$ cat src/rtl/quad_bcd_pkg.sv
`default_nettype none
// ============================================================================
//  Module   : quad_bcd_pkg
//  Purpose  : Shared constants, quadrature phase encodings and the x4 step
//             decode function for the quadrature BCD counter.
//  Revision : 1.0  initial release
// ============================================================================
package quad_bcd_pkg;

   localparam int MODE_X1 = 0;
   localparam int MODE_X4 = 1;

   localparam int              BCD_W   = 4;
   localparam logic [BCD_W-1:0] BCD_MAX = 4'd9;

   // Phase states written as {A,B}; forward rotation is 00 -> 10 -> 11 -> 01.
   typedef enum logic [1:0] {
      PH_00 = 2'b00,
      PH_01 = 2'b01,
      PH_10 = 2'b10,
      PH_11 = 2'b11
   } phase_e;

   typedef enum logic [1:0] {
      DEC_NONE = 2'd0,
      DEC_UP   = 2'd1,
      DEC_DOWN = 2'd2,
      DEC_ERR  = 2'd3
   } dec_e;

   // Next phase state when turning in the "up" direction.
   function automatic logic [1:0] phase_succ(input logic [1:0] ph);
      case (ph)
         PH_00:   return PH_10;
         PH_10:   return PH_11;
         PH_11:   return PH_01;
         default: return PH_00;
      endcase
   endfunction

   // Classify a previous/current phase pair; a two-bit jump is illegal.
   function automatic dec_e decode_x4(input logic [1:0] prev, input logic [1:0] curr);
      if (prev == curr)                   return DEC_NONE;
      else if (curr == phase_succ(prev))  return DEC_UP;
      else if (prev == phase_succ(curr))  return DEC_DOWN;
      else                                return DEC_ERR;
   endfunction

endpackage
`default_nettype wire

$ cat src/rtl/quad_input_filter.sv
`default_nettype none
// ============================================================================
//  Module   : quad_input_filter
//  Purpose  : Multi-flop synchroniser followed by a consecutive-cycle
//             debounce filter for one asynchronous encoder phase.
//  Revision : 1.0  initial release
// ============================================================================
module quad_input_filter #(
   parameter int SYNC_STAGES = 2,
   parameter int DEB_CYCLES  = 16
) (
   input  logic clk_i,
   input  logic rst_n_i,
   input  logic async_i,
   output logic filt_o
);

   logic [SYNC_STAGES-1:0] sync_q;
   logic                   sync_w;

   // Shift the raw pin through the synchroniser chain.
   always_ff @(posedge clk_i or negedge rst_n_i) begin
      if (!rst_n_i) sync_q <= '0;
      else          sync_q <= {sync_q[SYNC_STAGES-2:0], async_i};
   end

   assign sync_w = sync_q[SYNC_STAGES-1];

   generate
      if (DEB_CYCLES == 0) begin : g_bypass
         assign filt_o = sync_w;
      end else begin : g_deb
         localparam int            CW       = $clog2(DEB_CYCLES + 1);
         localparam logic [CW-1:0] CNT_LAST = CW'(DEB_CYCLES - 1);

         logic [CW-1:0] cnt_q, cnt_d;
         logic          filt_q, filt_d;

         // Count consecutive mismatching cycles; accept the new level on the last one.
         always_comb begin
            cnt_d  = '0;
            filt_d = filt_q;
            if (sync_w != filt_q) begin
               if (cnt_q == CNT_LAST) filt_d = sync_w;
               else                   cnt_d  = cnt_q + CW'(1);
            end
         end

         // Debounce state register.
         always_ff @(posedge clk_i or negedge rst_n_i) begin
            if (!rst_n_i) begin
               cnt_q  <= '0;
               filt_q <= 1'b0;
            end else begin
               cnt_q  <= cnt_d;
               filt_q <= filt_d;
            end
         end

         assign filt_o = filt_q;
      end
   endgenerate

endmodule
`default_nettype wire

$ cat src/rtl/quad_bcd_counter.sv
`default_nettype none
// ============================================================================
//  Module   : quad_bcd_counter
//  Purpose  : Quadrature encoder decoder (x1 / x4) driving an N-digit BCD
//             up/down counter with wrap, load, clear, enable and error flag.
//  Revision : 1.0  initial release
// ============================================================================
module quad_bcd_counter
   import quad_bcd_pkg::*;
#(
   parameter int DIGITS      = 2,
   parameter int SYNC_STAGES = 2,
   parameter int DEB_CYCLES  = 16,
   parameter int MODE        = 0
) (
   input  logic                    clk_i,
   input  logic                    rst_n_i,
   input  logic                    sia_i,
   input  logic                    sib_i,
   input  logic                    sw_i,
   input  logic                    en_i,
   input  logic                    load_i,
   input  logic [BCD_W*DIGITS-1:0] load_val_i,
   output logic [BCD_W*DIGITS-1:0] count_o,
   output logic                    dir_o,
   output logic                    step_o,
   output logic                    wrap_o,
   output logic                    err_o
);

   localparam int CW = BCD_W * DIGITS;
   // Priming window spans the full input pipeline so a pin level present at
   // reset release is absorbed as the initial phase, never as a step.
   localparam int            PRIME_CYC  = SYNC_STAGES + DEB_CYCLES + 1;
   localparam int            PW         = $clog2(PRIME_CYC + 1);
   localparam logic [PW-1:0] PRIME_LAST = PW'(PRIME_CYC - 1);

   logic             filt_a_w, filt_b_w;
   logic [1:0]       ab_w, prev_ab_q;
   logic             primed_q, primed_d;
   logic [PW-1:0]    prime_cnt_q, prime_cnt_d;
   logic [SYNC_STAGES-1:0] sw_q;
   logic             sw_w;
   dec_e             dec_w;
   logic [CW-1:0]    nxt_w, load_clamp_w;
   logic             roll_w;
   logic [CW-1:0]    count_q, count_d;
   logic             dir_q, dir_d, step_q, step_d, wrap_q, wrap_d, err_q, err_d;

   quad_input_filter #(.SYNC_STAGES(SYNC_STAGES), .DEB_CYCLES(DEB_CYCLES)) u_filt_a (
      .clk_i   (clk_i),
      .rst_n_i (rst_n_i),
      .async_i (sia_i),
      .filt_o  (filt_a_w)
   );

   quad_input_filter #(.SYNC_STAGES(SYNC_STAGES), .DEB_CYCLES(DEB_CYCLES)) u_filt_b (
      .clk_i   (clk_i),
      .rst_n_i (rst_n_i),
      .async_i (sib_i),
      .filt_o  (filt_b_w)
   );

   assign ab_w = {filt_a_w, filt_b_w};
   assign sw_w = sw_q[SYNC_STAGES-1];

   // Clear button synchroniser (no debounce: a bounce just clears again).
   always_ff @(posedge clk_i or negedge rst_n_i) begin
      if (!rst_n_i) sw_q <= '0;
      else          sw_q <= {sw_q[SYNC_STAGES-2:0], sw_i};
   end

   // Priming: first phase update or end of settle window arms the decoder.
   always_comb begin
      primed_d    = primed_q;
      prime_cnt_d = prime_cnt_q;
      if (!primed_q) begin
         prime_cnt_d = prime_cnt_q + PW'(1);
         if ((ab_w != prev_ab_q) || (prime_cnt_q == PRIME_LAST)) primed_d = 1'b1;
      end
   end

   // Step decode from previous and current filtered phases.
   always_comb begin
      dec_w = DEC_NONE;
      if (primed_q) begin
         if (MODE == MODE_X4)                dec_w = decode_x4(prev_ab_q, ab_w);
         else if (!prev_ab_q[1] && ab_w[1])  dec_w = ab_w[0] ? DEC_DOWN : DEC_UP;
      end
   end

   // Single-cycle BCD increment/decrement with ripple carry or borrow.
   always_comb begin
      logic             carry;
      logic [BCD_W-1:0] dig;
      carry = 1'b1;
      nxt_w = count_q;
      dig   = '0;
      for (int i = 0; i < DIGITS; i++) begin
         dig = count_q[i*BCD_W +: BCD_W];
         if (carry) begin
            if (dec_w != DEC_DOWN) begin
               if (dig == BCD_MAX) dig = '0;
               else begin dig = dig + 4'd1; carry = 1'b0; end
            end else begin
               if (dig == '0) dig = BCD_MAX;
               else begin dig = dig - 4'd1; carry = 1'b0; end
            end
         end
         nxt_w[i*BCD_W +: BCD_W] = dig;
      end
      roll_w = carry;
   end

   // Clamp each preset digit into the decimal range.
   always_comb begin
      load_clamp_w = '0;
      for (int i = 0; i < DIGITS; i++) begin
         load_clamp_w[i*BCD_W +: BCD_W] = (load_val_i[i*BCD_W +: BCD_W] > BCD_MAX) ?
                                          BCD_MAX : load_val_i[i*BCD_W +: BCD_W];
      end
   end

   // Counter update: clear beats load beats an enabled step.
   always_comb begin
      count_d = count_q;
      dir_d   = dir_q;
      step_d  = 1'b0;
      wrap_d  = 1'b0;
      err_d   = err_q;
      if (dec_w == DEC_ERR) err_d = 1'b1;
      if (sw_w) begin
         count_d = '0;
         err_d   = 1'b0;
      end else if (load_i) begin
         count_d = load_clamp_w;
      end else if (en_i && ((dec_w == DEC_UP) || (dec_w == DEC_DOWN))) begin
         count_d = nxt_w;
         step_d  = 1'b1;
         wrap_d  = roll_w;
         dir_d   = (dec_w == DEC_DOWN);
      end
   end

   // State registers.
   always_ff @(posedge clk_i or negedge rst_n_i) begin
      if (!rst_n_i) begin
         prev_ab_q   <= 2'b00;
         primed_q    <= 1'b0;
         prime_cnt_q <= '0;
         count_q     <= '0;
         dir_q       <= 1'b0;
         step_q      <= 1'b0;
         wrap_q      <= 1'b0;
         err_q       <= 1'b0;
      end else begin
         prev_ab_q   <= ab_w;
         primed_q    <= primed_d;
         prime_cnt_q <= prime_cnt_d;
         count_q     <= count_d;
         dir_q       <= dir_d;
         step_q      <= step_d;
         wrap_q      <= wrap_d;
         err_q       <= err_d;
      end
   end

   assign count_o = count_q;
   assign dir_o   = dir_q;
   assign step_o  = step_q;
   assign wrap_o  = wrap_q;
   assign err_o   = err_q;

endmodule
`default_nettype wire

$ cat config.mk
export PLATFORM = asap7
export DESIGN_NAME = quad_bcd_counter
export DESIGN_NICKNAME = d
export VERILOG_FILES = /design/src/rtl/quad_bcd_pkg.sv /design/src/rtl/quad_input_filter.sv /design/src/rtl/quad_bcd_counter.sv
export SDC_FILE = /design/constraint.sdc
export NUM_CORES = 1
export LEC_CHECK = 0
export ABC_CLOCK_PERIOD_IN_PS = 260
export BUFFER_PORTS_ARGS = -buffer_cell BUFx2_ASAP7_75t_R
export CAP_MARGIN = 20
export CORE_AREA = 1 1 10.7 10.9
export CORNER = TC
export CTS_CLUSTER_SIZE = 12
export DETAILED_ROUTE_END_ITERATION = 6
export DIE_AREA = 0 0 11.7 11.9
export GPL_ROUTABILITY_DRIVEN = 0
export SLEW_MARGIN = 30
export SYNTH_ARGS = -nofsm -noshare
export SYNTH_HDL_FRONTEND = slang
export SYNTH_HIERARCHICAL = 1
export SYNTH_MINIMUM_KEEP_SIZE = 0
export SYNTH_SLANG_ARGS = --single-unit
$ cat constraint.sdc
# times in ps, capacitances in fF
create_clock -name clk_i -period 260 [get_ports clk_i]
set_clock_uncertainty 10 [all_clocks]
set_input_delay 26 -clock clk_i [delete_from_list [all_inputs] [get_ports clk_i]]
set_output_delay 26 -clock clk_i [all_outputs]
set_load 2 [all_outputs]
Yosys cells after proc, flatten, opt, wreduce, memory -nomap -nowiden
Index checks and enable logic that the tools add are counted.
W data, S select, Z words.
Cells by class
  add/sub/neg operators: 7
  order comparisons: 2
  equal/unequal tests: 12
  multiplexer cells: 36
  bitwise logic cells: 2
  reductions and logical operators: 14
Operator list (number)
  $mux W4: 9
  $mux W8: 3
  $mux W5: 4
  $mux W1: 17
  $add A5 B1 Y5 const B: 3
  $eq A5 B4 Y1 const B: 2
  $add A4 B1 Y4 const B: 2
  $eq A4 B4 Y1 const B: 2
  $gt A4 B4 Y1 const B: 2
  $logic_not A4 Y1: 2
  $sub A4 B1 Y4 const B: 2
  $mux W2: 3
  $reduce_and A2 Y1: 3
  $reduce_bool A3 Y1: 2
  $eq A5 B5 Y1 const B: 1
  $eq A2 B2 Y1 const B: 2
  $reduce_and A3 Y1: 1
  $eq A2 B1 Y1 const B: 1
  $logic_and A1 B1 Y1: 2
  $logic_or A1 B1 Y1: 2
  $ne A1 B1 Y1: 2
  $ne A2 B2 Y1: 1
  $ne A2 B2 Y1 const B: 1
  $not A1 Y1: 2
  2 further kinds: 2
Word-level totals
  register bits after elaboration: 38
  input bits: 15
  output and inout bits: 12
  logic and storage cells: 89

Longest topological paths before layout
Gate-level depths: netlist of the first run.
  depth after elaboration: 10
  depth in mapped cells: 7

Hierarchy
The synthesis of the first run kept the hierarchy.
Modules (own cells, without submodules)
  quad_bcd_counter: instances 1, cells an instance 156, area an instance 22.789 um2
  quad_input_filter: instances 2, cells an instance 26, area an instance 4.666 um2

Worst setup path before layout of the first run
Ideal clock, no wire load.
  kind: register to register
  start point: reg u_filt_a.g_deb.filt_q, in the netlist u_filt_a/filt_o
  end point: reg count_q[7], in the netlist count_o[7]
  library setup time: 19.1 ps
  data arrival time: 257.1 ps
  setup slack: -26.2 ps
  cell stages (with the launch flop): 7
  path buffers: 0
  clock period less this slack: 286.2 ps
  cell sequence: DFFASRHQNx1 INVx1 AND2x4 AND3x1 AO221x1 AND4x1 OA31x2
Between the ends
  cells in the longest elaborated chain, start to end: 9
Ends and longest elaborated chain
  start: declaration: RTL line quad_input_filter.sv:37  | logic filt_q, filt_d;
  start signal: assignment: RTL line quad_input_filter.sv:56  | filt_q <= filt_d;
  $logic_and A1 B1 Y1 *: RTL line quad_bcd_counter.sv:88  | else if (!prev_ab_q[1] && ab_w[1]) dec_w = ab_w[0] ? DEC_DOWN : DEC_UP;
  $mux W2 *: RTL line quad_bcd_counter.sv:88
  $mux W2 *: RTL line quad_bcd_counter.sv:86  | if (primed_q) begin
  $ne A2 B2 Y1: RTL line quad_bcd_counter.sv:102  | if (dec_w != DEC_DOWN) begin
  $mux W4: RTL line quad_bcd_counter.sv:102
  $mux W4: RTL line quad_bcd_counter.sv:101  | if (carry) begin
  $mux W8: RTL line quad_bcd_counter.sv:137  | end else if (en_i && ((dec_w == DEC_UP) || (dec_w == DEC_DOWN))) begin
  $mux W8: RTL line quad_bcd_counter.sv:135  | end else if (load_i) begin
  $mux W8: RTL line quad_bcd_counter.sv:132  | if (sw_w) begin
  end signal: assignment: RTL line quad_bcd_counter.sv:160  | count_q <= count_d;
  end: declaration: RTL line quad_bcd_counter.sv:47  | logic [CW-1:0] count_q, count_d;
Mark *: on every way between the ends. The rest lies on a longest branch, timed or not. The select of a mux whose other input is x is not followed.
A chain may end at the register's enable or synchronous reset.

Worst setup path in the final report of the first run
  start point: reg u_filt_b.g_deb.filt_q, in the netlist u_filt_b/filt_o
  end point: reg count_q[5], in the netlist count_o[5]
Between the ends
  cells in the longest elaborated chain, start to end: 9
Ends and longest elaborated chain (RTL line)
  start: declaration: quad_input_filter.sv:37
  start signal: assignment: quad_input_filter.sv:56
  $mux W2 * (2 in series): quad_bcd_counter.sv:88
  $mux W2 *: quad_bcd_counter.sv:86
  $ne A2 B2 Y1: quad_bcd_counter.sv:102
  $mux W4: quad_bcd_counter.sv:102
  $mux W4: quad_bcd_counter.sv:101
  $mux W8: quad_bcd_counter.sv:137
  $mux W8: quad_bcd_counter.sv:135
  $mux W8: quad_bcd_counter.sv:132
Marked as above.

==> results of run 1 <==
==> where the power goes <==
group	total, mW	switching, mW	internal [mW]
Combinational	0.0920	0.0411	0.0509
Clock	0.111	0.0605	0.0503
Sequential	0.157	0.0159	0.141
Total	0.360	0.118	0.242
==> registers in the layout (all words and copies together) (netlist names), 2 cells and up <==
signal                flops
sw_q                      2
u_filt_b/sync_q           2
u_filt_a/sync_q           2
prime_cnt_q               5
prev_ab_q                 2
u_filt_a/g_deb.cnt_q      5
u_filt_b/g_deb.cnt_q      5
count_o                   8
==> worst reg2reg max path, stage by stage (launching register included) <==
cell	delay, ps
DFFASRHQNx1	71
INVx2	19
NAND2x2	17
OR3x2	42
AOI21x1	26
OA211x2	36
AO31x2	24
==> cell families after synthesis <==
logic type	count (synthesis)	synth area share
xor gates and xnor gates	13	0.0649
AOI/OAI and AO/OA	49	0.204
buffers and inverters	37	0.0735
DFF	38	0.448
and+or+nand+nor	68	0.205
other	3	0.00409
==> worst max-delay path by stage <==
stage                         start    endpoint  slack, ps
detailed placement  u_filt_b/filt_o  count_o[7]         -3
global route        u_filt_a/filt_o  count_o[5]         -6
floorplan           u_filt_b/filt_o  count_o[5]        -10
CTS                 u_filt_a/filt_o  count_o[2]         -2
finish              u_filt_b/filt_o  count_o[5]          1
global placement    u_filt_b/filt_o  count_o[7]       -0.2
==> cell usage in the layout (no fill, tap or decap), drive strengths merged <==
cell,n
BUF,70
DFFASRHQN,38
TIEHI,38
INV,29
AND3,13
AND2,12
OR3,11
AND4,9
AO21,8
OA21,7
XOR2,7
XNOR2,6
OAI21,6
OR4,5
AO31,5
NOR2,5
OA211,5
NAND2,5
AO221,4
AO32,4
AOI21,3
OA31,3
OR2,3
AO22,2
OR5,2
AND5,1
NAND3,1
AOI221,1
NOR3,1
OAI22,1
==> per-layer routing <==
| metal | up-vias | global-route usage | wire length, microns | share of wire |
|---|---|---|---|---|
| M1 | 882 | - | - | - |
| M4 | 13 | 0.0182 | 52 | 0.090 |
| M2 | 1238 | 0.119 | 232 | 0.40 |
| M7 | - | 0 | 0 | 0 |
| M3 | 99 | 0.109 | 283 | 0.49 |
| M6 | 0 | 0 | 0 | 0 |
| M5 | 0 | 0.0119 | 12 | 0.021 |
==> area by class of cell <==
cell class / instances / area, sq um
well taps: 72 / 2.10
flip-flops and latches: 38 / 14.4
repair buffers: 63 / 5.15
fillers: 475 / 52.9
clock buffers: 7 / 0.744
tie cells: 38 / 1.66
clock inverters: 1 / 0.0875
multi-input cells: 130 / 15.6
inverters: 28 / 1.33
==> what timing repair did <==
action,in CTS,in global routing
hold buffers,11,0
gates resized for setup,2,3
setup buffers,4,2
pin swaps,3,6
endpoints found under the setup margin,4,7
gates cloned,0,0
endpoints found under the hold margin,42,0
==> impl_metrics.json, run 1 <==
{
  "fin_crit_sh": 0.995,
  "drc": 0,
  "syn_area_sq_um": 32.1,
  "synth-async-reset-ratio": 1.00,
  "ys_seq_elements": 38,
  "placed_area_sq_um": 38.5,
  "ys_types": 42,
  "rr_startpoint": "u_filt_b/filt_o",
  "worst_slew_pin_slew_ps": 177,
  "grt_max_degree": 39,
  "nets": 319,
  "grt_overflow": 0,
  "initial_core_util": 0.342,
  "finalMaxSlewViolations": 0,
  "cp_slowest_cell": "DFFASRHQNx1",
  "synth-main-ff-cell": "DFFASRHQNx1",
  "die_w_microns": 11.7,
  "cts_root_buf": "BUFx2",
  "io_pins": 27,
  "die_y_microns": 11.9,
  "drt-initial-drc-count": 60,
  "grt_pass1_vias": 2087,
  "drive_gt1_frac": 0.439,
  "tns_ps": 0,
  "worstPathRequired_ps": 291,
  "grt_pass1_wl_microns": 960,
  "p_per_area_nw_per_um2": 8760,
  "via_per_inst": 5.92,
  "finalSetupViolCount": 0,
  "drt_wl_total_microns": 581,
  "drv_cap": 0,
  "yosysWarningCount": 34,
  "synth_top_area_cell": "DFFASRHQNx1",
  "start_kind": "register",
  "cts_tree": "built",
  "die_area_sq_um": 139,
  "max_stage_delay_ps": 71,
  "wl_per_cell_microns": 1.54,
  "rsz0062_at_grt": "yes",
  "diodes": 0,
  "hold_violations": 5,
  "htreeDepth": 2,
  "syn_area_per_cell_sq_um": 0.154,
  "worstReg2RegEnd": "count_o[5]",
  "insertion_delay_ps": 55,
  "fin_cells": 377,
  "coreArea_sq_um": 94.0,
  "port_buffers": 26,
  "first_pass_iters": 4,
  "timing.hold.ws_ps": -5.76,
  "min_period_ps": 259,
  "hold_class": "in2async",
  "ant_nets": 0,
  "setup_ws_ps": 1.29,
  "area_growth_pct": 27.8,
  "crit_path_end_kind": "register",
  "cp_num_buf_inv": 1,
  "power_leakage_nw": 30.7,
  "grt.total_usage": 0.0530,
  "clock.fmax_mhz": 3870,
  "synthCells": 208,
  "cp_max_fo": 6,
  "critPathArrivalTime_ps": 289,
  "rows": 36,
  "r2r_setup_slack_ps": 1,
  "crit_chain": "INVx2, NAND2x2, OR3x2, AOI21x1, OA211x2, AO31x2",
  "outcome": "complete, but fails checks",
  "netlist_top_cells_area": "DFFASRHQNx1 45%, AO31x2 3.6%, XOR2x2 3.5%",
  "ys_seq_area_frac": 0.448,
  "netlist_top_cells_count": "38 x DFFASRHQNx1, 24 x INVx1, 12 x AND3x1",
  "vias": 2232,
  "cts.sinks": 38,
  "crit_type": "reg2reg",
  "peakVddDrop_uv": 2610,
  "path_delay_family": "compound AO/OA/AOI/OAI gates",
  "reg2regPathDepth": 6,
  "slew_headroom": 0.446,
  "final_util": 0.437,
  "cts_max_path_buffers": 2,
  "dp.cells": 352,
  "dp_hpwl_microns": 426,
  "yosysMostFrequentCell": "DFFASRHQNx1",
  "cts_buffers": 5,
  "final_area_sq_um": 41.0,
  "path_clk_slew_ps": 39,
  "dp_slack_ps": -2.91,
  "yosys.area.top_type_share": 0.448,
  "total_power_uw": 360,
  "violations": "negative hold slack",
  "cp_num_cells": 6
}
No activity file was read; power rests on OpenSTA's default activity.
==> run 2, diff against run 1 <==
--- a/config.mk
+++ b/config.mk
@@ -8,12 +8,15 @@
 export ABC_CLOCK_PERIOD_IN_PS = 260
 export BUFFER_PORTS_ARGS = -buffer_cell BUFx2_ASAP7_75t_R
 export CAP_MARGIN = 20
+export CELL_PAD_IN_SITES_DETAIL_PLACEMENT = 1
+export CELL_PAD_IN_SITES_GLOBAL_PLACEMENT = 2
 export CORE_AREA = 1 1 10.7 10.9
 export CORNER = TC
 export CTS_CLUSTER_SIZE = 12
 export DETAILED_ROUTE_END_ITERATION = 6
 export DIE_AREA = 0 0 11.7 11.9
 export GPL_ROUTABILITY_DRIVEN = 0
+export PLACE_DENSITY_LB_ADDON = 0.1
 export SLEW_MARGIN = 30
 export SYNTH_ARGS = -nofsm -noshare
 export SYNTH_HDL_FRONTEND = slang
==> impl_metrics.json, run 2 (same netlist as run 1, synthesis figures left out) <==
{
  "outcome": "complete, but fails checks",
  "violations": "negative setup slack",
  "dp_slack_ps": -3.22,
  "layout_commonest_cell": "BUFx2",
  "vias": 2274,
  "fillers": 603,
  "rows": 36,
  "timing.hold.ws_ps": 1.48,
  "die_y_microns": 11.9,
  "dp_hpwl_microns": 472,
  "worst_slew_pin_slew_ps": 171,
  "hold_class": "in2async",
  "worstPathRequired_ps": 291,
  "cts_tree": "built",
  "rsz0062_at_grt": "yes",
  "final_area_sq_um": 40.7,
  "wl_per_cell_microns": 1.68,
  "hold_violations": 0,
  "cts_max_path_buffers": 2,
  "cp_max_fo": 8,
  "grt_pass1_vias": 2180,
  "nets": 319,
  "insertion_delay_ps": 55,
  "htreeDepth": 2,
  "drc": 0,
  "m4WireLength_microns": 34,
  "first_pass_iters": 4,
  "finalMaxSlewViolations": 0,
  "coreArea_sq_um": 94.0,
  "slew_headroom": 0.464,
  "rr_startpoint": "u_filt_a/filt_o",
  "diodes": 0,
  "mostFrequentLayoutCells": "45 x BUFx2, 38 x DFFASRHQNx1, 38 x TIEHIx1",
  "crit_path_end_kind": "register",
  "startpoint": "u_filt_a/filt_o",
  "p_per_area_nw_per_um2": 8650,
  "crit_type": "reg2reg",
  "finalSetupViolCount": 4,
  "tns_ps": -14.9,
  "largest_reg_flops": 8,
  "wl_m2_microns": 260,
  "setup_ws_ps": -7.06,
  "cts_root_buf": "BUFx2",
  "die_w_microns": 11.7,
  "grt_pass1_wl_mm": 1.07,
  "drt_wl_total_microns": 635,
  "cts.sinks": 38,
  "clock.fmax_mhz": 3740,
  "placed_area_sq_um": 38.5,
  "grt_overflow": 0,
  "critPathArrivalTime_ps": 298,
  "grt_max_degree": 39,
  "wl_m3_microns": 322,
  "path_clk_slew_ps": 42,
  "start_kind": "register",
  "ant_nets": 0,
  "drt-initial-drc-count": 68,
  "die_area_sq_um": 139,
  "area_growth_pct": 26.6,
  "via_per_inst": 6.03,
  "port_buffers": 26,
  "grt.total_usage": 0.0597,
  "drive_gt1_frac": 0.433,
  "initial_core_util": 0.342,
  "fin_crit_sh": 1.03,
  "io_pins": 27,
  "drv_cap": 0,
  "min_period_ps": 267,
  "total_power_uw": 352,
  "cts_buffers": 5,
  "peakVddDrop_uv": 2980,
  "power_leakage_nw": 29.9
}
## run 2: cell types whose count changed in the layout (fill, tap and decap cells not counted)
cell,before,now
BUFx10,1,0
NAND3x2,1,0
INVx2,7,6
INVx6,0,1
AND3x4,2,1
INVx1,21,22
BUFx3,23,20
AND3x2,0,1
NAND3x1,0,1
BUFx2,42,45
## run 2: cell type report
type                            count  area, sq um  area share
Clock inverter                      2        0.204     0.00502
Clock buffer                        6        0.539      0.0133
Multi-Input combinational cell    130         15.3       0.377
Timing Repair Buffer               63         5.10       0.125
Tie cell                           38         1.66      0.0409
Sequential cell                    38         14.4       0.354
Tap cell                           72         2.10      0.0516
Inverter                           28         1.31      0.0323
## run 2: critical path, cell delays in order (launching register included)
cell and delay [ps]:
DFFASRHQNx1 72, INVx2 22, AND2x4 29, AND4x1 37, AO21x2 22, AND4x1 32
OA31x2 27
## run 2: final timing paths
check,endpoint,slack [ps],cells after the start
max,count_o[7],-7,6
min,prime_cnt_q[3],1,2
max reg2reg,count_o[7],-7,6
min reg2reg,u_filt_b/sync_q[1],35,1
max in group asynchronous,err_o,199,2
min in group clk_i,count_o[3],3,4
## run 2: through the flow
| stage | instances | utilization |
|---|---|---|
| floorplan | 243 | - |
| global placement | 351 | 0.410 |
| detailed placement | 351 | 0.410 |
| CTS | 374 | 0.430 |
| finish | 377 | 0.433 |
| global route | 377 | 0.433 |
## run 2: what timing repair did
item / CTS / global route
setup buffers: 3 / 1
gates cloned: 0 / 0
hold endpoints to repair: 43 / 2
hold buffers: 12 / 2
pin swaps: 5 / 5
gates resized for setup: 2 / 0
setup endpoints to repair: 6 / 8
## run 2: where the power goes
part	switching, mW	total [mW]	internal, mW	leakage [nW]
Combinational	0.0415	0.0924	0.0509	22.9
Sequential	0.0159	0.157	0.141	6.12
Clock	0.0654	0.103	0.0372	0.836
Total	0.123	0.352	0.229	29.9
## run 2: layer usage
metal,share of wire,track usage,up-vias
M1,-,-,883
M7,0,0,-
M4,0.054,0.0168,18
M2,0.41,0.133,1302
M6,0,0,0
M3,0.51,0.124,71
M5,0.027,0.0177,0
==> run 3, diff against run 2 <==
--- a/config.mk
+++ b/config.mk
@@ -10,12 +10,11 @@
 export CAP_MARGIN = 20
 export CELL_PAD_IN_SITES_DETAIL_PLACEMENT = 1
 export CELL_PAD_IN_SITES_GLOBAL_PLACEMENT = 2
-export CORE_AREA = 1 1 10.7 10.9
+export CORE_AREA = 1 1 10.5 10.7
 export CORNER = TC
 export CTS_CLUSTER_SIZE = 12
 export DETAILED_ROUTE_END_ITERATION = 6
-export DIE_AREA = 0 0 11.7 11.9
-export GPL_ROUTABILITY_DRIVEN = 0
+export DIE_AREA = 0 0 11.5 11.7
 export PLACE_DENSITY_LB_ADDON = 0.1
 export SLEW_MARGIN = 30
 export SYNTH_ARGS = -nofsm -noshare
==> impl_metrics.json, run 3 (same netlist as run 1, synthesis figures left out) <==
{
  "outcome": "complete, but fails checks",
  "violations": "negative setup slack",
  "setup_ws_ps": -6.63,
  "drv_cap": 0,
  "start_kind": "register",
  "crit_type": "reg2reg",
  "nets": 314,
  "grt_max_degree": 39,
  "path_clk_slew_ps": 41,
  "cts_buffers": 5,
  "dp.cells": 348,
  "port_buffers": 26,
  "drc": 0,
  "grt_pass1_vias": 2117,
  "io_pins": 27,
  "insertion_delay_ps": 56,
  "grt_use_m4": 0.0165,
  "crit_path_end_kind": "register",
  "initial_core_util": 0.360,
  "layout_commonest_cell": "BUFx2",
  "p_per_area_nw_per_um2": 8410,
  "wl_m3_microns": 309,
  "rows": 35,
  "mostFrequentLayoutCells": "43 x BUFx2, 38 x DFFASRHQNx1, 38 x TIEHIx1",
  "total_power_uw": 338,
  "busiest_layer": "M2",
  "fin_cells": 370,
  "cp_max_fo": 8,
  "dp_hpwl_microns": 460,
  "die_w_microns": 11.5,
  "dp_slack_ps": -2.71,
  "final_util": 0.449,
  "slew_headroom": 0.470,
  "finalMaxSlewViolations": 0,
  "coreArea_sq_um": 89.3,
  "grt_overflow": 0,
  "worst_slew_pin_slew_ps": 170,
  "hold_violations": 0,
  "power_leakage_nw": 29.2,
  "cts_root_buf": "BUFx2",
  "cts_max_path_buffers": 2,
  "cts.sinks": 38,
  "hold_class": "in2async",
  "gp_congestion": 0.554,
  "clock.fmax_mhz": 3750,
  "use_m3": 0.122,
  "min_period_ps": 267,
  "drive_gt1_frac": 0.423,
  "grt.total_usage": 0.0588,
  "via_per_inst": 6.01,
  "m4WireLength_microns": 28,
  "ant_nets": 0,
  "wl_per_cell_microns": 1.69,
  "placed_area_sq_um": 38.3,
  "die_area_sq_um": 135,
  "cts_tree": "built",
  "rsz0062_at_grt": "yes",
  "drt-initial-drc-count": 42,
  "diodes": 0,
  "largest_reg_flops": 8,
  "die_y_microns": 11.7,
  "timing.hold.ws_ps": 1.96,
  "vias": 2223,
  "grt.m2_usage": 0.134,
  "drt_wl_total_microns": 624,
  "first_pass_iters": 3,
  "htreeDepth": 2,
  "finalSetupViolCount": 3,
  "peakVddDrop_uv": 2060,
  "final_area_sq_um": 40.1,
  "wl_m2_microns": 272,
  "area_growth_pct": 24.9,
  "grt_pass1_wl_mm": 1.03,
  "worstPathRequired_ps": 290,
  "fin_crit_sh": 1.03,
  "critPathArrivalTime_ps": 297,
  "tns_ps": -15.2
}
==> run 3: worst paths after layout <==
check | slack, ps | end | from | depth (start not counted)
max reg2reg | -7 | count_o[7] | u_filt_a/filt_o | 6
max | -7 | count_o[7] | u_filt_a/filt_o | 6
max in group asynchronous | 200 | err_o | rst_n_i | 2
min reg2reg | 35 | sw_q[1] | sw_q[0] | 1
min in group clk_i | 4 | count_o[3] | load_val_i[3] | 4
min | 2 | u_filt_b/g_deb.cnt_q[0] | rst_n_i | 2
==> run 3: timing repair <==
action	4_1_cts	5_1_grt
hold buffers	12	0
pin swaps	7	5
endpoints found under the setup margin	5	8
setup buffers	2	0
resized for setup	3	0
endpoints found under the hold margin	43	0
==> run 3: layer usage <==
metal / share of wire / vias to the layer above
M7: 0 / -
M6: 0 / 0
M5: 0.022 / 0
M4: 0.045 / 13
M3: 0.50 / 69
M2: 0.44 / 1268
M1: - / 873
==> run 3: power by group <==
| part | switching, mW | internal, mW |
|---|---|---|
| clock network | 0.0643 | 0.0255 |
| logic | 0.0413 | 0.0500 |
| registers | 0.0158 | 0.141 |
==> run 3: final cells by class <==
class,instances,area [sq um]
tie cells,38,1.66
inverters,28,1.31
flip-flops and latches,38,14.4
clock buffers,5,0.365
fillers,582,49.2
multi-input cells,130,15.3
repair buffers,58,4.75
well taps,70,2.04
clock inverters,3,0.248
==> run 3: worst max-delay path, stage by stage (launching register included) <==
cell	delay, ps
DFFASRHQNx1	72
INVx2	22
AND2x4	30
AND3x4	33
AO221x1	26
AND4x1	32
OA31x2	27
